==> config.mk <==
export PLATFORM = ihp-sg13g2
export DESIGN_NAME = lsu_flat
export DESIGN_NICKNAME = d
export VERILOG_FILES = /design/src/rtl/lsu_if.sv /design/src/rtl/lsu.sv /design/src/flat_wrapper.sv
export SDC_FILE = /design/constraint.sdc
export NUM_CORES = 1
export LEC_CHECK = 0
export ABC_AREA = 1
export ABC_CLOCK_PERIOD_IN_PS = 2100
export BUFFER_PORTS_ARGS = -buffer_cell sg13g2_buf_2
export CORE_ASPECT_RATIO = 0.5
export CORE_UTILIZATION = 40
export DETAILED_ROUTE_END_ITERATION = 8
export GPL_TIMING_DRIVEN = 0
export PLACE_DENSITY = 0.74
export SETUP_SLACK_MARGIN = 0.4
export SLEW_MARGIN = 20
export SYNTH_ARGS = -nofsm -noshare
export SYNTH_HDL_FRONTEND = slang
export SYNTH_SLANG_ARGS = --single-unit
==> constraint.sdc <==
create_clock -name clk -period 2.1 [get_ports clk]
set_clock_uncertainty 0.15 [all_clocks]
set_input_delay 0.21 -clock clk [delete_from_list [all_inputs] [get_ports clk]]
set_output_delay 0.21 -clock clk [all_outputs]
set_load 0.02 [all_outputs]
==> src/rtl/lsu_if.sv <==
// -----------------------------------------------------------------------------
// lsu_if -- bundle of the core-side request/response channel and the
// memory-side request/data channel of the load/store unit.
//
//   Core side   : req_valid/req_ready handshake with write, size, unsigned,
//                 addr and wdata qualifiers; resp_valid pulse with rdata/error.
//   Memory side : mem_req held until mem_gnt, with we/addr/wstrb/wdata;
//                 mem_rvalid/mem_rdata return path for loads.
//
// Modports:
//   master -- the environment (core + memory) driving requests and memory
//             responses.
//   slave  -- the LSU itself.
// -----------------------------------------------------------------------------
interface lsu_if;
  logic        req_valid;
  logic        req_ready;
  logic        req_write;
  logic [1:0]  req_size;
  logic        req_unsigned;
  logic [31:0] req_addr;
  logic [31:0] req_wdata;

  logic        resp_valid;
  logic [31:0] resp_rdata;
  logic        resp_error;

  logic        mem_req;
  logic        mem_we;
  logic [31:0] mem_addr;
  logic [3:0]  mem_wstrb;
  logic [31:0] mem_wdata;
  logic        mem_gnt;
  logic        mem_rvalid;
  logic [31:0] mem_rdata;

  modport master (
    output req_valid, req_write, req_size, req_unsigned, req_addr, req_wdata,
    output mem_gnt, mem_rvalid, mem_rdata,
    input  req_ready, resp_valid, resp_rdata, resp_error,
    input  mem_req, mem_we, mem_addr, mem_wstrb, mem_wdata
  );

  modport slave (
    input  req_valid, req_write, req_size, req_unsigned, req_addr, req_wdata,
    input  mem_gnt, mem_rvalid, mem_rdata,
    output req_ready, resp_valid, resp_rdata, resp_error,
    output mem_req, mem_we, mem_addr, mem_wstrb, mem_wdata
  );
endinterface

==> src/rtl/lsu.sv <==
// -----------------------------------------------------------------------------
// lsu -- single-outstanding load/store unit.
//
// Accepts one access from the core in IDLE, checks alignment/size, issues a
// word-aligned memory request with byte strobes and lane-replicated store
// data, waits for read data on loads, and returns a one-cycle response with
// sign/zero-extended load data or an error flag (misaligned, illegal size,
// or no handshake within TIMEOUT cycles).
//
// Ports:
//   clk    -- clock, rising edge
//   rst_n  -- asynchronous active-low reset
//   bus    -- lsu_if.slave: core request/response and memory channels
//
// Parameters:
//   TIMEOUT -- cycles allowed in REQ (for mem_gnt) or WAIT (for mem_rvalid)
//              before an error response; must be >= 1.
// -----------------------------------------------------------------------------
module lsu #(
  parameter int unsigned TIMEOUT = 255
) (
  input logic   clk,
  input logic   rst_n,
  lsu_if.slave  bus
);

  localparam int unsigned CNT_W = (TIMEOUT > 1) ? $clog2(TIMEOUT) : 1;

  typedef enum logic [1:0] {IDLE, REQ, WAIT, RESP} state_t;

  state_t state, next_state;

  // Registered request and response fields; every mem_* output comes from here.
  logic             we_q;
  logic [1:0]       size_q;
  logic             unsigned_q;
  logic [1:0]       addr_lo_q;
  logic [31:0]      mem_addr_q;
  logic [3:0]       wstrb_q;
  logic [31:0]      wdata_q;
  logic [31:0]      rdata_q;
  logic             err_q;
  logic [CNT_W-1:0] cnt_q;

  logic        req_ready, resp_valid, mem_req;
  logic        accept, timeout_hit;
  logic        acc_err;
  logic [3:0]  acc_strb;
  logic [31:0] acc_wdata;
  logic [7:0]  ld_byte;
  logic [15:0] ld_half;
  logic [31:0] ld_ext;

  assign accept      = bus.req_valid && req_ready;
  // Counter holds the number of cycles already spent in REQ/WAIT, so the
  // last permitted cycle is the one where it reads TIMEOUT-1.
  assign timeout_hit = (cnt_q == CNT_W'(TIMEOUT - 1));

  // Accept-time decode: error detection, byte strobes, lane replication.
  always_comb begin
    // NOTE: every signal gets a default before the case so no path leaves it
    // unassigned; a missing default here would infer a latch.
    acc_err   = 1'b0;
    acc_strb  = 4'b1111;
    acc_wdata = bus.req_wdata;
    case (bus.req_size)
      2'b00: begin
        acc_strb  = 4'b0001 << bus.req_addr[1:0];
        acc_wdata = {4{bus.req_wdata[7:0]}};
      end
      2'b01: begin
        acc_err   = bus.req_addr[0];
        acc_strb  = 4'b0011 << bus.req_addr[1:0];
        acc_wdata = {2{bus.req_wdata[15:0]}};
      end
      2'b10:   acc_err = |bus.req_addr[1:0];
      default: acc_err = 1'b1;
    endcase
  end

  // Load-data lane extraction and extension from the registered size/offset.
  always_comb begin
    case (addr_lo_q)
      2'b01:   ld_byte = bus.mem_rdata[15:8];
      2'b10:   ld_byte = bus.mem_rdata[23:16];
      2'b11:   ld_byte = bus.mem_rdata[31:24];
      default: ld_byte = bus.mem_rdata[7:0];
    endcase
    ld_half = addr_lo_q[1] ? bus.mem_rdata[31:16] : bus.mem_rdata[15:0];
    case (size_q)
      2'b00:   ld_ext = unsigned_q ? {24'h0, ld_byte} : {{24{ld_byte[7]}}, ld_byte};
      2'b01:   ld_ext = unsigned_q ? {16'h0, ld_half} : {{16{ld_half[15]}}, ld_half};
      default: ld_ext = bus.mem_rdata;
    endcase
  end

  // FSM: state register.
  always_ff @(posedge clk or negedge rst_n) begin
    // NOTE: sequential state uses non-blocking assignments so every register
    // samples pre-edge values regardless of process evaluation order.
    if (!rst_n) state <= IDLE;
    else        state <= next_state;
  end

  // FSM: next-state logic. mem_rvalid is looked at only in WAIT.
  always_comb begin
    next_state = state;
    unique case (state)
      IDLE: if (accept) next_state = acc_err ? RESP : REQ;
      REQ: begin
        if (bus.mem_gnt)      next_state = we_q ? RESP : WAIT;
        else if (timeout_hit) next_state = RESP;
      end
      WAIT: if (bus.mem_rvalid || timeout_hit) next_state = RESP;
      RESP: next_state = IDLE;
      default: next_state = IDLE;
    endcase
  end

  // FSM: outputs decoded from state only. req_ready is also gated by rst_n so
  // it is low for the whole reset, not just after the first edge.
  always_comb begin
    req_ready  = (state == IDLE) && rst_n;
    mem_req    = (state == REQ);
    resp_valid = (state == RESP);
  end

  // Cycle counter: cleared on entry to REQ/WAIT, counts while resident there.
  always_ff @(posedge clk or negedge rst_n) begin
    if (!rst_n) begin
      cnt_q <= '0;
    end else if ((next_state == REQ  && state != REQ) ||
                 (next_state == WAIT && state != WAIT)) begin
      cnt_q <= '0;
    end else if (state == REQ || state == WAIT) begin
      cnt_q <= cnt_q + CNT_W'(1);
    end
  end

  // Request capture and response data. rdata is cleared at accept so stores,
  // errors and timeouts all respond with zero data.
  always_ff @(posedge clk or negedge rst_n) begin
    if (!rst_n) begin
      we_q       <= 1'b0;
      size_q     <= 2'b00;
      unsigned_q <= 1'b0;
      addr_lo_q  <= 2'b00;
      mem_addr_q <= '0;
      wstrb_q    <= 4'b0000;
      wdata_q    <= '0;
      rdata_q    <= '0;
      err_q      <= 1'b0;
    end else if (accept) begin
      we_q       <= bus.req_write;
      size_q     <= bus.req_size;
      unsigned_q <= bus.req_unsigned;
      addr_lo_q  <= bus.req_addr[1:0];
      mem_addr_q <= {bus.req_addr[31:2], 2'b00};
      wstrb_q    <= bus.req_write ? acc_strb : 4'b0000;
      wdata_q    <= bus.req_write ? acc_wdata : 32'h0;
      rdata_q    <= '0;
      err_q      <= acc_err;
    end else if (state == WAIT && bus.mem_rvalid) begin
      rdata_q    <= ld_ext;
    end else if (timeout_hit && ((state == REQ  && !bus.mem_gnt) ||
                                 (state == WAIT && !bus.mem_rvalid))) begin
      err_q      <= 1'b1;
    end
  end

  assign bus.req_ready  = req_ready;
  assign bus.resp_valid = resp_valid;
  assign bus.resp_rdata = rdata_q;
  assign bus.resp_error = err_q;
  assign bus.mem_req    = mem_req;
  assign bus.mem_we     = we_q;
  assign bus.mem_addr   = mem_addr_q;
  assign bus.mem_wstrb  = wstrb_q;
  assign bus.mem_wdata  = wdata_q;

endmodule

==> src/flat_wrapper.sv <==
// flat-port wrapper written by rule: the top's interface ports become plain ports
module lsu_flat 
#(
  parameter int unsigned TIMEOUT = 255
)
  (clk, rst_n, bus_req_valid, bus_req_write, bus_req_size, bus_req_unsigned, bus_req_addr, bus_req_wdata, bus_mem_gnt, bus_mem_rvalid, bus_mem_rdata, bus_req_ready, bus_resp_valid, bus_resp_rdata, bus_resp_error, bus_mem_req, bus_mem_we, bus_mem_addr, bus_mem_wstrb, bus_mem_wdata);
  lsu_if bus_i ();
  input logic clk;
  input logic rst_n;
  input wire logic [$bits(bus_i.req_valid)-1:0] bus_req_valid;
  input wire logic [$bits(bus_i.req_write)-1:0] bus_req_write;
  input wire logic [$bits(bus_i.req_size)-1:0] bus_req_size;
  input wire logic [$bits(bus_i.req_unsigned)-1:0] bus_req_unsigned;
  input wire logic [$bits(bus_i.req_addr)-1:0] bus_req_addr;
  input wire logic [$bits(bus_i.req_wdata)-1:0] bus_req_wdata;
  input wire logic [$bits(bus_i.mem_gnt)-1:0] bus_mem_gnt;
  input wire logic [$bits(bus_i.mem_rvalid)-1:0] bus_mem_rvalid;
  input wire logic [$bits(bus_i.mem_rdata)-1:0] bus_mem_rdata;
  output wire logic [$bits(bus_i.req_ready)-1:0] bus_req_ready;
  output wire logic [$bits(bus_i.resp_valid)-1:0] bus_resp_valid;
  output wire logic [$bits(bus_i.resp_rdata)-1:0] bus_resp_rdata;
  output wire logic [$bits(bus_i.resp_error)-1:0] bus_resp_error;
  output wire logic [$bits(bus_i.mem_req)-1:0] bus_mem_req;
  output wire logic [$bits(bus_i.mem_we)-1:0] bus_mem_we;
  output wire logic [$bits(bus_i.mem_addr)-1:0] bus_mem_addr;
  output wire logic [$bits(bus_i.mem_wstrb)-1:0] bus_mem_wstrb;
  output wire logic [$bits(bus_i.mem_wdata)-1:0] bus_mem_wdata;
  assign bus_i.req_valid = bus_req_valid;
  assign bus_i.req_write = bus_req_write;
  assign bus_i.req_size = bus_req_size;
  assign bus_i.req_unsigned = bus_req_unsigned;
  assign bus_i.req_addr = bus_req_addr;
  assign bus_i.req_wdata = bus_req_wdata;
  assign bus_i.mem_gnt = bus_mem_gnt;
  assign bus_i.mem_rvalid = bus_mem_rvalid;
  assign bus_i.mem_rdata = bus_mem_rdata;
  assign bus_req_ready = bus_i.req_ready;
  assign bus_resp_valid = bus_i.resp_valid;
  assign bus_resp_rdata = bus_i.resp_rdata;
  assign bus_resp_error = bus_i.resp_error;
  assign bus_mem_req = bus_i.mem_req;
  assign bus_mem_we = bus_i.mem_we;
  assign bus_mem_addr = bus_i.mem_addr;
  assign bus_mem_wstrb = bus_i.mem_wstrb;
  assign bus_mem_wdata = bus_i.mem_wdata;
  lsu #(.TIMEOUT(TIMEOUT)) u_core (.clk(clk), .rst_n(rst_n), .bus(bus_i));
endmodule
# [Word-level counts from Yosys, hierarchy flattened]
# Cells that the tools add are included.
[op_classes] add_sub_neg=1 n_reduce_logical=22 eq_ne=15 n_shift=2 n_mux=24
[ops] cell="$mux W32" count=5
[ops] cell="$pmux W32 S2" count=2
[ops] cell="$pmux W8 S3" count=1
[ops] cell="$mux W16" count=1
[ops] cell="$mux W8" count=2
[ops] cell="$eq A2 B2 Y1 const B" count=6
[ops] cell="$eq A2 B1 Y1 const B" count=5
[ops] cell="$mux W2" count=5
[ops] cell="$add A8 B1 Y8 const B" count=1
[ops] cell="$eq A8 B8 Y1 const B" count=1
[ops] cell="$logic_and A1 B1 Y1" count=8
[ops] cell="$pmux W2 S4" count=1
[ops] cell="$pmux W4 S2" count=1
[ops] cell="$logic_not A2 Y1" count=3
[ops] cell="$reduce_bool A2 Y1" count=3
[ops] cell="$logic_or A1 B1 Y1" count=4
[ops] cell="$mux W1" count=4
[ops] cell="$mux W4" count=1
[ops] cell="$ne A2 B1 Y1 const B" count=2
[ops] cell="$shl A1 B2 Y4 const A" count=1
[ops] cell="$shl A2 B2 Y4 const A" count=1
[ops] cell="$pmux W1 S3" count=1
[ops] cell="$logic_not A1 Y1" count=2
[ops] cell="$ne A2 B2 Y1 const B" count=1
[ops] cell="2 further kinds" count=2
[word_totals] regBits=115 out_inout_bits=105 elab_cells=75

# [Longest topological paths before layout]
# Gate-level depths: netlist of the first run.
[logic_depth] word_depth=9 ltp_mapped=11

# [Worst setup path before layout of the first run]
# Ideal clock, no wire load.
[synth_timing] kind="input to register" startpoint="input rst_n" endpoint="register u_core.wdata_q[10] (netlist: u_core.bus.mem_wdata[10])" setup_ns=0.130 slack_ns=0.872 arrival_ns=0.948 path_buffers=3 path_stages=11 path_cell_list="inv_1 nor3_2 nand2_2 buf_8 inv_4 nand2_1 buf_4 inv_2 buf_4 nand2_1 o21ai_1"
[synth_via] elab_chain_cells=2
[synth_rtl] element="start, declared" line_no="flat_wrapper.sv:9" text="input logic rst_n;"
[synth_rtl] element="$logic_and A1 B1 Y1" line_no="lsu.sv:123" text="req_ready = (state == IDLE) && rst_n;"
[synth_rtl] element="net bus_req_ready" line_no="flat_wrapper.sv:19" text="output wire logic [$bits(bus_i.req_ready)-1:0] bus_req_ready;"
[synth_rtl] element="$logic_and A1 B1 Y1" line_no="lsu.sv:54" text="assign accept = bus.req_valid && req_ready;"
[synth_rtl] element="end signal, assigned" line_no="lsu.sv:160" text="wdata_q <= bus.req_write ? acc_wdata : 32'h0;"
[synth_rtl] element="end, declared" line_no="lsu.sv:40" text="logic [31:0] wdata_q;"
# The timed path passes the listed nets, and every way through them passes these cells.
# A chain may end at the register's enable or synchronous reset.

# [Worst setup path in the final report of the first run]
[layout_timing] startpoint="register u_core.size_q[1]" endpoint="register u_core.rdata_q[2] (netlist: u_core.bus.resp_rdata[2])"
[layout_via] elab_chain_cells=4 elab_cells_between_ends=5 classes_between="eq/ne: 1; mux: 3; reduce/logical: 1"
[layout_rtl] element="start, declared" line_no="lsu.sv:35" text="logic [1:0] size_q;"
[layout_rtl] element="start signal, assigned" line_no="lsu.sv:155" text="size_q <= bus.req_size;"
[layout_rtl] element="$eq A2 B1 Y1 or $logic_not A2 Y1 (tied branches)" line_no="lsu.sv:90" text="case (size_q)"
[layout_rtl] element="$pmux W32 S2 (*)" line_no="lsu.sv:90"
[layout_rtl] element="$mux W32 (*)" line_no="lsu.sv:163" text="end else if (state == WAIT && bus.mem_rvalid) begin"
[layout_rtl] element="$mux W32 (*)" line_no="lsu.sv:153" text="end else if (accept) begin"
[layout_rtl] element="end signal, assigned" line_no="lsu.sv:164" text="rdata_q <= ld_ext;"
[layout_rtl] element="end, declared" line_no="lsu.sv:41" text="logic [31:0] rdata_q;"
# Mark *: on every way between the ends. The rest lies on a longest branch, timed or not. The select of a mux whose other input is x is not followed.

==> impl_metrics.csv, run 1 <==
group,metric,value,unit
placement,dpl.hpwl,22000,um
placement,dpl_cell_area,0.0125,mm^2
worst_setup_path,setup.worst_path.start,"u_core.size_q[1]",
synthesis,synth_ff_type,"dfrbpq_1",
route,vias,6450,
hold_path,hp-class,"primary input to flip-flop",
timing,worst_pin_slew,267,ps
worst_setup_path,crit_chain,"buf_2 -> buf_2 -> nor2_2 -> buf_1 -> a21oi_2 -> nand2_1 -> nand3_1 -> dlygate4sd3_1 -> nand2_1 -> o21ai_1",
route,drtIter0Drc,633,
final_layout,synthToLayoutAreaGrowth,53.4,%
worst_setup_path,critPathArrivalTime,1730,ps
timing,final.min_clock_period,1650,ps
final_layout,antenna_cells,0,
route,routed_via_density,6.02,
die,die_h,148,um
route,ant_nets,0,
power,p_per_area,703,mW/mm^2
synthesis,synth_area,0.0103,mm^2
route,routed_wl,32200,um
synthesis,synthCells,651,
power,ir_drop,0.0141,V
die,dieArea,0.0389,mm^2
timing,fmax,608,MHz
grt,grt-ovfl-total,0,
clock_tree,clkSlewWorstSetupHoldPaths,30,ps
worst_setup_path,r2r_slack,450,ps
synthesis,synthTopCellsByCount,"nand2_1 (213), dfrbpq_1 (115), o21ai_1 (83)",
synthesis,ys_types,29,
worst_setup_path,worstPathRequired,2180,ps
grt,grt_antenna_before_repair,0,
final_layout,finish.instance_area,0.0158,mm^2
clock_tree,htreeDepth,5,
clock_tree,tritoncts,"done",
placement,finalWeightedCongestion,0.499,
final_layout,post-route-util,63.6,%
worst_setup_path,crit_end,"u_core.bus.resp_rdata[2]",
clock_tree,cts.root.buffer_cell,"buf_8",
clock_tree,cts_buffers,49,
worst_setup_path,path_class,"flip-flop to flip-flop",
worst_setup_path,r2r_cells,10,
grt,grt_pass1_wl,47600,um
synthesis,ys_top_cells_by_area,"dfrbpq_1 (55%), nand2_1 (15%), o21ai_1 (7.3%), mux2_1 (5.3%), inv_1 (3.4%)",
die,rows,29,
synthesis,yosysMostFrequentCell,"nand2_1",
worst_setup_path,critical-path-slowest-cell,"dlygate4sd3_1",
power,power.leakage,727,nW
worst_setup_path,critPathMaxFanout,8,
run_status,violations,"max-fanout violations",
synthesis,yosysWarnings,1,
synthesis,synth_area_per_cell,15.8,um^2
grt,grt_pass1_vias,6292,
worst_setup_path,crit_cells,10,
grt,grt_max_degree,17,
synthesis,ys_ff_latch,115,
timing,finalHoldViolCount,0,
worst_setup_path,timing.rr.start,"u_core.size_q[1]",
final_layout,drive_above_1_share,29.0,%
clock_tree,clock_tree.buffer_depth,3,
clock_tree,cts_num_sinks,115,
die,num_tap_cells,0,
timing,rsz0062_at_grt,"true",
worst_setup_path,cp_top_family,"buffers and inverters",
worst_setup_path,slowest_delay,380,ps
die,ios,210,
timing,setup_viol,0,
clock_tree,clk_latency,360,ps
timing,drv_fanout,1,
timing,slew_headroom,89.3,%
timing,period_share,78.3,%
route,dr.pass1.iters,5,
route,wl_per_cell,30.0,um
worst_setup_path,end_kind,"flip-flop",
worst_setup_path,crit_buf_inv,4,
final_layout,finalNetCount,1165,
route,drc,0,
synthesis,yosysSeqAreaShare,54.7,%
worst_setup_path,crit_path_start_kind,"flip-flop",
die,start_util,41.5,%
timing,finalMaxSlewViolations,0,
synthesis,synth_top_area_share,54.7,%
synthesis,yosysTopAreaCell,"dfrbpq_1",
grt,gr-usage-all-layers,10.8,%
placement,numPortBuffers,206,
die,core_area,0.0248,mm^2
worst_setup_path,r2r_end,"u_core.bus.resp_rdata[2]",
run,drv_cap,0,
die,die-width,262,um
run_status,status,"finished, violations left",
[worst register-to-register path, stage delays in order, from the launching register on]
cell and delay (ps):
dfrbpq_1 180, buf_2 90, buf_2 130, nor2_2 50, buf_1 100, a21oi_2 160, nand2_1 90, nand3_1 60
dlygate4sd3_1 380, nand2_1 70, o21ai_1 50
[state kept, by name (all words and copies together) (netlist names)]
| name | flops |
|---|---|
| u_core.bus.mem_wdata | 32 |
| u_core.bus.resp_rdata | 32 |
| u_core.bus.mem_addr | 30 |
| u_core.cnt_q | 8 |
| u_core.bus.mem_wstrb | 4 |
| u_core.addr_lo_q | 2 |
| u_core.size_q | 2 |
| u_core.state | 2 |
| u_core.bus.mem_we | 1 |
| u_core.bus.resp_error | 1 |
| u_core.unsigned_q | 1 |
[cells in the final DEF, fill, tap and decap left out]
cell type	Yosys	layout
a21oi_1	16	15
a21oi_2	1	2
a22oi_1	9	9
buf_1	17	57
buf_16	0	16
buf_2	6	222
buf_4	6	10
buf_8	6	41
dfrbpq_1	115	115
dlygate4sd3_1	0	95
inv_1	64	77
inv_2	4	4
inv_4	1	1
inv_8	1	1
mux2_1	30	30
nand2_1	213	212
nand2_2	5	6
nand2b_1	1	1
nand3_1	29	29
nand3b_1	1	1
nand4_1	1	1
nor2_1	19	19
nor2_2	7	7
nor2b_1	2	2
nor3_1	4	4
nor3_2	1	1
nor4_1	1	1
o21ai_1	83	83
tielo	1	2
xnor2_1	5	5
xor2_1	2	2
[stage by stage]
| step | hold WS, ps | setup WS [ps] | setup TNS [ps] | cells | power [W] |
|---|---|---|---|---|---|
| after detailed placement | 131 | -511 | -27210 | 907 | 0.00756 |
| after global placement | 129 | -516 | -50880 | 858 | 0.00741 |
| final | 8.52 | 455 | 0 | 1071 | 0.0111 |
| after global routing | 21.6 | 369 | 0 | 1071 | 0.0116 |
| after floorplan | 128 | 872 | 0 | 652 | 0.00628 |
| after CTS | 0.243 | 410 | 0 | 1064 | 0.0109 |
[where the power goes]
| group | switching, W | total, W | internal, W |
|---|---|---|---|
| sequential | 0.000346 | 0.00462 | 0.00427 |
| combinational | 0.00189 | 0.00327 | 0.00137 |
| clock | 0.000945 | 0.00322 | 0.00227 |
| total | 0.00319 | 0.0111 | 0.00792 |
[logic make-up (layout without fill, tap and decap cells)]
logic type             count (synthesis)  count (layout)  synth area share [%]
AO/OA/AOI/OAI                        109             109                  9.81
XOR/XNOR                               7               7                 0.986
buffers and inverters                105             524                  7.89
flip-flops                           115             115                  54.7
multiplexers                          30              30                  5.28
other                                  1               2                0.0704
AND/OR/NAND/NOR                      284             284                  21.3
[layer usage]
metal   wire [um]  global-route usage (%)  share of wire, %  up-vias
Metal1          -                       -                 -     3007
Metal2      17500                    30.1                54     3022
Metal3      10800                    13.2                34      415
Metal4       3830                    2.20                12        6
Metal5         25                       0             0.078        -
[how the worst min path moves through the flow]
stage                                   startpoint                         to  slack (ps)  cells after the start
after floorplan                   u_core.size_q[0]           u_core.size_q[0]         130                      2
after global placement    u_core.bus.mem_wdata[17]   u_core.bus.mem_wdata[17]         130                      2
after detailed placement  u_core.bus.mem_wdata[21]   u_core.bus.mem_wdata[21]         130                      2
after CTS                        bus_mem_rdata[28]  u_core.bus.resp_rdata[28]         0.2                      5
after global routing              bus_mem_rdata[6]   u_core.bus.resp_rdata[6]          20                      5
final                            bus_req_wdata[29]   u_core.bus.mem_wdata[29]           9                      5
[area by class of cell]
type | count | area (um^2)
Sequential cell | 115 | 5630
Clock inverter | 13 | 70.8
Multi-Input combinational cell | 430 | 3860
Tie cell | 2 | 14.5
Clock buffer | 49 | 1500
Inverter | 70 | 406
Fill cell | 1147 | 9040
Timing Repair Buffer | 357 | 3910
Buffer | 35 | 406
[timing repair]
item                                   4_1_cts  5_1_grt
setup endpoints to repair                  102       61
setup buffers                                0        7
gates cloned                                 0        0
hold buffers                                95        0
pin swaps                                    0        3
resized for setup                           13       13
endpoints found under the hold margin       93        0
No activity file was read; power rests on OpenSTA's default activity.
==> run 2, diff against run 1 <==
--- a/config.mk
+++ b/config.mk
@@ -5,8 +5,8 @@
 export SDC_FILE = /design/constraint.sdc
 export NUM_CORES = 1
 export LEC_CHECK = 0
-export ABC_AREA = 1
-export ABC_CLOCK_PERIOD_IN_PS = 2100
+export ABC_AREA = 0
+export ABC_CLOCK_PERIOD_IN_PS = 1700
 export BUFFER_PORTS_ARGS = -buffer_cell sg13g2_buf_2
 export CORE_ASPECT_RATIO = 0.5
 export CORE_UTILIZATION = 40
==> constraint.sdc (replaced) <==
create_clock -name clk -period 1.7 [get_ports clk]
set_clock_uncertainty 0.15 [all_clocks]
set_input_delay 0.17 -clock clk [delete_from_list [all_inputs] [get_ports clk]]
set_output_delay 0.17 -clock clk [all_outputs]
set_load 0.02 [all_outputs]
==> run 2 against run 1 <==
The run still ends with max-fanout violations unresolved. Sequential power increased by 26%. Synthesized cell count decreased by 12%. Sequential share of layout area decreased by 1.7 points. Highest routed layer unchanged. Area after synthesis increased by 0.97%. Count of clock-buffer cells in the layout unchanged. Critical path depth decreased by 5. Combinational power increased by 36%. Core utilization increased by 2.9 points.
==> impl_metrics.csv, run 2 <==
group,metric,value,unit
worst_setup_path,critPathMaxFanout,7,
synthesis,yosysTopAreaCell,"dfrbpq_1",
synthesis,synth_top_area_share,54.2,%
synthesis,synthCells,574,
worst_setup_path,critical-path-slowest-cell,"dfrbpq_2",
synthesis,synth_mux_area_share,8.72,%
die,ios,210,
worst_setup_path,path_class,"flip-flop to output port",
timing,worst_pin_slew,328,ps
worst_setup_path,crit_cells,5,
die,die-width,263,um
timing,final.min_clock_period,1350,ps
placement,dpl.hpwl,22300,um
timing,fmax,741,MHz
worst_setup_path,end_kind,"output port",
worst_setup_path,crit_chain,"buf_16 -> nor2_2 -> buf_1 -> and2_1 -> buf_8",
synthesis,yosys.area_share.simple,17.0,%
final_layout,layout_commonest_cell,"buf_2",
grt,gr-usage-all-layers,10.7,%
grt,busiest_layer,"Metal2",
placement,numPortBuffers,205,
final_layout,n_fill_cell,1070,
worst_setup_path,crit_path_start_kind,"flip-flop",
die,dieArea,0.0392,mm^2
grt,grt_pass1_vias,6241,
grt,grt_pass1_wl,47700,um
worst_setup_path,cp_top_family,"buffers and inverters",
synthesis,ys_ff_latch,115,
synthesis,ys_types,30,
run,drv_cap,0,
final_layout,drive_above_1_share,34.1,%
route,wl_per_cell,32.8,um
power,power.leakage,716,nW
timing,rsz0062_at_grt,"true",
clock_tree,htreeDepth,5,
clock_tree,clock_tree.buffer_depth,3,
timing,slew_headroom,86.9,%
timing,finalMaxSlewViolations,0,
synthesis,synth_area_per_cell,18.1,um^2
clock_tree,tritoncts,"done",
grt,grt_antenna_before_repair,0,
final_layout,synthToLayoutAreaGrowth,59.5,%
hold_path,hp-class,"primary input to async pin",
die,start_util,41.7,%
timing,period_share,79.4,%
timing,drv_fanout,1,
synthesis,ys_top_cells_by_area,"dfrbpq_1 (54%), mux2_1 (8.7%), o21ai_1 (5.6%), nand2_1 (4.0%), nand3_1 (3.9%)",
worst_setup_path,r2r_cells,7,
synthesis,synth_comb_area_leader,"simple AND/OR/NAND/NOR gates",
route,drc,0,
synthesis,synthTopCellsByCount,"dfrbpq_1 (115), o21ai_1 (64), nand2_1 (57)",
die,core_area,0.0249,mm^2
timing,finalHoldViolCount,0,
grt,grt_use_metal3,13.7,%
synthesis,synth_compound_area_share,12.0,%
clock_tree,clkSlewWorstSetupHoldPaths,20,ps
grt,grt_max_degree,17,
synthesis,yosysWarnings,1,
grt,use_metal4,1.23,%
clock_tree,clk_latency,360,ps
clock_tree,cts_num_sinks,115,
placement,finalWeightedCongestion,0.495,
route,vias,6411,
power,p_per_area,857,mW/mm^2
die,num_tap_cells,0,
synthesis,yosysSeqAreaShare,54.2,%
route,routed_wl,33500,um
timing,setup_viol,0,
clock_tree,cts_buffers,49,
worst_setup_path,crit_buf_inv,3,
timing,fin_ws,351,ps
route,drtIter0Drc,546,
route,dr.pass1.iters,4,
worst_setup_path,critPathArrivalTime,1030,ps
grt,grt-ovfl-total,0,
synthesis,synth_ff_type,"dfrbpq_1",
power,power,0.0142,W
route,routed_via_density,6.27,
die,die_h,149,um
power,ir_drop,0.0123,V
grt,metal2_usage,30.2,%
run_status,status,"finished, violations left",
synthesis,yosysMostFrequentCell,"dfrbpq_1",
route,ant_nets,0,
run_status,violations,"max-fanout violations",
placement,preCtsSetupSlack,-793,ps
synthesis,synth_area,0.0104,mm^2
synthesis,yosys.area_share.xor_xnor,1.26,%
timing,hold_ws,74.2,ps
die,rows,29,
clock_tree,cts.root.buffer_cell,"buf_8",
worst_setup_path,slowest_delay,190,ps
final_layout,finalNetCount,1116,
final_layout,antenna_cells,0,
final_layout,final_cell_mix,"buf_2 (236), dfrbpq_1 (114), dlygate4sd3_1 (106), o21ai_1 (64), nand2_1 (56)",
worst_setup_path,worstPathRequired,1380,ps
==> run 2: cell count changes after synthesis, sizes merged, moves of 13 or more <==
cell and delta:
a21oi +19, and2 +22, buf +13, inv -43, mux2 +20, nand2 -151, nand3 +16, o21ai -19
==> run 2: metal layers <==
metal	wire (um)	vias up
Metal1	-	2950
Metal2	18700	3067
Metal3	11600	392
Metal4	3160	2
Metal5	10	-
==> run 2: what timing repair did <==
action | in CTS | in global routing
setup buffers | 5 | 16
endpoints found under the setup margin | 117 | 95
gates cloned | 0 | 0
hold buffers | 105 | 1
pin swaps | 6 | 26
gates resized for setup | 44 | 44
hold endpoints to repair | 105 | 1
==> run 2: cell families (layout without fill, tap and decap cells) <==
logic type | count (synthesis) | count (layout)
buf+inv | 75 | 522
compound gates | 130 | 130
simple gates | 194 | 194
flops | 115 | 115
other cells | 1 | 2
mux | 50 | 50
xor+xnor | 9 | 9
==> run 2: cell type report <==
class / instances / area (um^2) / share of cell area [%]
multi-input cells: 383 / 4080 / 24.6
inverters: 27 / 149 / 0.897
clock buffers: 49 / 1500 / 9.06
clock inverters: 13 / 70.8 / 0.426
repair buffers: 385 / 4530 / 27.3
tie cells: 2 / 14.5 / 0.0875
flip-flops and latches: 115 / 5640 / 34.0
plain buffers: 48 / 611 / 3.68
==> run 2: metrics by stage <==
step / TNS, ps / area, um^2 / std cells / util [%]
floorplan: 0 / 10400 / 575 / -
global placement: -122520 / 12300 / 780 / 49.2
detailed placement: -67140 / 12700 / 833 / 50.7
CTS: 0 / 16200 / 1005 / 64.8
global route: 0 / 16600 / 1022 / 66.5
finish: 0 / 16600 / 1022 / 66.5
==> run 2: final timing paths <==
kind | from | endpoint | slack, ps
setup reg to reg | u_core.state[0] | u_core.bus.resp_rdata[9] | 360
hold reg to reg | u_core.bus.mem_wstrb[3] | u_core.bus.mem_wstrb[3] | 140
min in group clk | bus_req_size[1] | u_core.bus.resp_error | 90
setup / recovery | u_core.state[0] | bus_req_ready | 350
hold / removal | rst_n | u_core.bus.resp_error | 70
max in group asynchronous | rst_n | u_core.size_q[0] | 790
==> run 2: power breakdown <==
group / internal (W) / switching, W
Sequential: 0.00535 / 0.000469
Clock: 0.00281 / 0.00116
Combinational: 0.00211 / 0.00234
Total: 0.0103 / 0.00396
==> run 2: worst reg2reg max path, stage delays in order, from the launching register on <==
cell and delay, ps:
dfrbpq_2 190, buf_16 80, nand3b_1 160, nor3_2 130, buf_1 100, nand4_1 180
buf_4 160, nand3_1 70
==> run 3, diff against run 2 <==
--- a/config.mk
+++ b/config.mk
@@ -6,7 +6,7 @@
 export NUM_CORES = 1
 export LEC_CHECK = 0
 export ABC_AREA = 0
-export ABC_CLOCK_PERIOD_IN_PS = 1700
+export ABC_CLOCK_PERIOD_IN_PS = 1270
 export BUFFER_PORTS_ARGS = -buffer_cell sg13g2_buf_2
 export CORE_ASPECT_RATIO = 0.5
 export CORE_UTILIZATION = 40
==> constraint.sdc (replaced) <==
create_clock -name clk -period 1.27 [get_ports clk]
set_clock_uncertainty 0.15 [all_clocks]
set_input_delay 0.127 -clock clk [delete_from_list [all_inputs] [get_ports clk]]
set_output_delay 0.127 -clock clk [all_outputs]
set_load 0.02 [all_outputs]
==> run 3 against run 2 <==
Clock power increased by 42%. Sequential share of layout area decreased by 5.8 points. Power increased by 72%. Core utilization increased by 16 points. First-iteration DRC count increased by 130%. Critical path depth increased by 3. Final cell count increased by 14%. Largest cell class is now buffers. Register-to-register slack got worse by 620 ps. Routed wire length increased by 62%. The run ends with negative hold slack, max-fanout violations, negative setup slack unresolved. Sequential power increased by 46%.
==> impl_metrics.csv, run 3 (synthesis gave the netlist of run 2 again) <==
group,metric,value,unit
timing,finalMaxSlewViolations,0,
worst_setup_path,r2r_cells,8,
timing,setup_viol,114,
grt,grt_antenna_before_repair,0,
clock_tree,cts_num_sinks,115,
final_layout,antenna_cells,0,
worst_setup_path,critPathArrivalTime,1600,ps
power,p_per_area,1180,mW/mm^2
clock_tree,clock_tree.buffer_depth,3,
power,ir_drop,0.0349,V
route,wl_metal2,25100,um
placement,numPortBuffers,205,
timing,finalHoldViolCount,2,
worst_setup_path,timing.rr.start,"u_core.state[0]",
clock_tree,cts_hold_buf,104,
placement,finalWeightedCongestion,0.506,
route,drc,0,
final_layout,n_fill_cell,605,
timing,fin_ws,-263,ps
route,routed_wl,54200,um
run_status,violations,"negative hold slack, max-fanout violations, negative setup slack",
timing,slew_headroom,85.4,%
route,wl_per_cell,46.4,um
hold_path,min_to,"u_core.addr_lo_q[1]",
route,routed_via_density,7.27,
worst_setup_path,path_class,"flip-flop to flip-flop",
worst_setup_path,crit_path_start_kind,"flip-flop",
placement,dpl.hpwl,22100,um
worst_setup_path,cp_common_cell,"buf_2",
clock_tree,cts.root.buffer_cell,"buf_8",
run,drv_cap,0,
power,power.leakage,607,nW
die,ios,210,
grt,gr-usage-all-layers,14.8,%
grt,grt_pass1_vias,7401,
route,vias,8511,
worst_setup_path,r2r_end,"u_core.bus.mem_wstrb[3]",
final_layout,multi_input_area,0.00423,mm^2
die,start_util,41.7,%
worst_setup_path,crit_cells,8,
clock_tree,htreeDepth,5,
final_layout,final_cell_mix,"buf_8 (168), buf_1 (168), buf_2 (130), dfrbpq_2 (107), dlygate4sd3_1 (102)",
worst_setup_path,critPathMaxFanout,7,
worst_setup_path,slowest_delay,200,ps
worst_setup_path,end_kind,"flip-flop",
placement,preCtsSetupSlack,-1350,ps
route,wl_metal3,18600,um
hold_path,hp-class,"primary input to flip-flop",
clock_tree,clk_latency,380,ps
run_status,status,"finished, violations left",
hold_path,hp-start,"bus_req_addr[1]",
worst_setup_path,worstPathRequired,1330,ps
die,dieArea,0.0392,mm^2
final_layout,finalNetCount,1263,
die,num_tap_cells,0,
clock_tree,tritoncts,"done",
die,core_area,0.0249,mm^2
timing,final.min_clock_period,1530,ps
timing,hold_ws,-133,ps
die,die_h,149,um
final_layout,register_area,0.00583,mm^2
clock_tree,clkSlewWorstSetupHoldPaths,30,ps
die,die-width,263,um
worst_setup_path,crit_chain,"buf_16 -> nor2_2 -> buf_1 -> nand3_1 -> buf_2 -> buf_2 -> buf_8 -> o21ai_1",
hold_path,hold_depth,3,
grt,grt_max_degree,17,
timing,period_share,121,%
grt,grt_pass1_wl,63700,um
final_layout,drive_above_1_share,45.2,%
grt,grt-ovfl-total,0,
timing,drv_fanout,1,
timing,worst_pin_slew,366,ps
route,dr.pass1.iters,5,
timing,fmax,652,MHz
clock_tree,cts_buffers,49,
route,drtIter0Drc,1275,
route,route.metal4.wl,10300,um
final_layout,synthToLayoutAreaGrowth,99.0,%
timing,rsz0062_at_grt,"true",
route,ant_nets,0,
die,rows,29,
worst_setup_path,r2r_slack,-260,ps
worst_setup_path,crit_buf_inv,5,
worst_setup_path,cp_top_family,"buffers and inverters",
worst_setup_path,critical-path-slowest-cell,"dfrbpq_2",
## run 3: changes by cell type in the layout (fill, tap and decap cells not counted), moves of 10 or more
| cell | delta |
|---|---|
| nand2_1 | -24 |
| a21oi_2 | +10 |
| dfrbpq_1 | -106 |
| buf_1 | +115 |
| buf_8 | +115 |
| buf_2 | -106 |
| a21oi_1 | -10 |
| dfrbpq_2 | +106 |
| buf_16 | +27 |
| nand2_2 | +24 |
## run 3: repair_timing
item | 4_1_cts | 5_1_grt
setup endpoints to repair | 260 | 242
gates resized for setup | 345 | 52
setup buffers | 97 | 72
pin swaps | 52 | 31
hold endpoints to repair | 105 | 3
## run 3: layout make-up
| class | count | area share (%) |
|---|---|---|
| Tie cell | 2 | 0.0701 |
| Inverter | 27 | 0.727 |
| Multi-Input combinational cell | 383 | 20.4 |
| Clock inverter | 13 | 0.342 |
| Clock buffer | 50 | 7.30 |
| Timing Repair Buffer | 532 | 38.3 |
| Sequential cell | 115 | 28.2 |
| Buffer | 48 | 4.71 |
## run 3: metal layers
layer	track usage [%]	share of wire [%]	up-vias
Metal5	0	0.36	-
Metal4	3.64	19	41
Metal3	17.9	34	1026
Metal2	41.2	46	4198
Metal1	-	-	3246
## run 3: report_power, final
group / total, W / internal (W) / switching, W
combinational: 0.0104 / 0.00583 / 0.00453
clock: 0.00562 / 0.00378 / 0.00184
sequential: 0.00851 / 0.00745 / 0.00106
## run 3: how the worst max path moves through the flow
stage	endpoint	slack (ps)	start
2_1_floorplan	u_core.bus.resp_rdata[21]	120	u_core.state[0]
3_3_place_gp	u_core.cnt_q[1]	-1270	rst_n
3_5_place_dp	u_core.bus.mem_addr[19]	-1350	rst_n
4_1_cts	bus_req_ready	20	u_core.state[0]
5_1_grt	u_core.bus.mem_wstrb[3]	-310	u_core.state[0]
6_report	u_core.bus.mem_wstrb[3]	-260	u_core.state[0]
## run 3: through the flow
step                      instance area (um^2)  utilization (%)  std cells  TNS (ps)  total power, W
final                                    20700             83.0       1170    -15260          0.0245
after global routing                     20700             83.0       1170    -21840          0.0250
after CTS                                19700             79.1       1099         0          0.0221
after detailed placement                 13100             52.4        835   -123180          0.0130
after global placement                   12700             50.8        780   -210440          0.0127
after floorplan                          10800                -        575         0          0.0109
## run 3: worst min-delay path: stages
cell and delay [ps]:
buf_2 100, nand2_2 50, o21ai_1 70
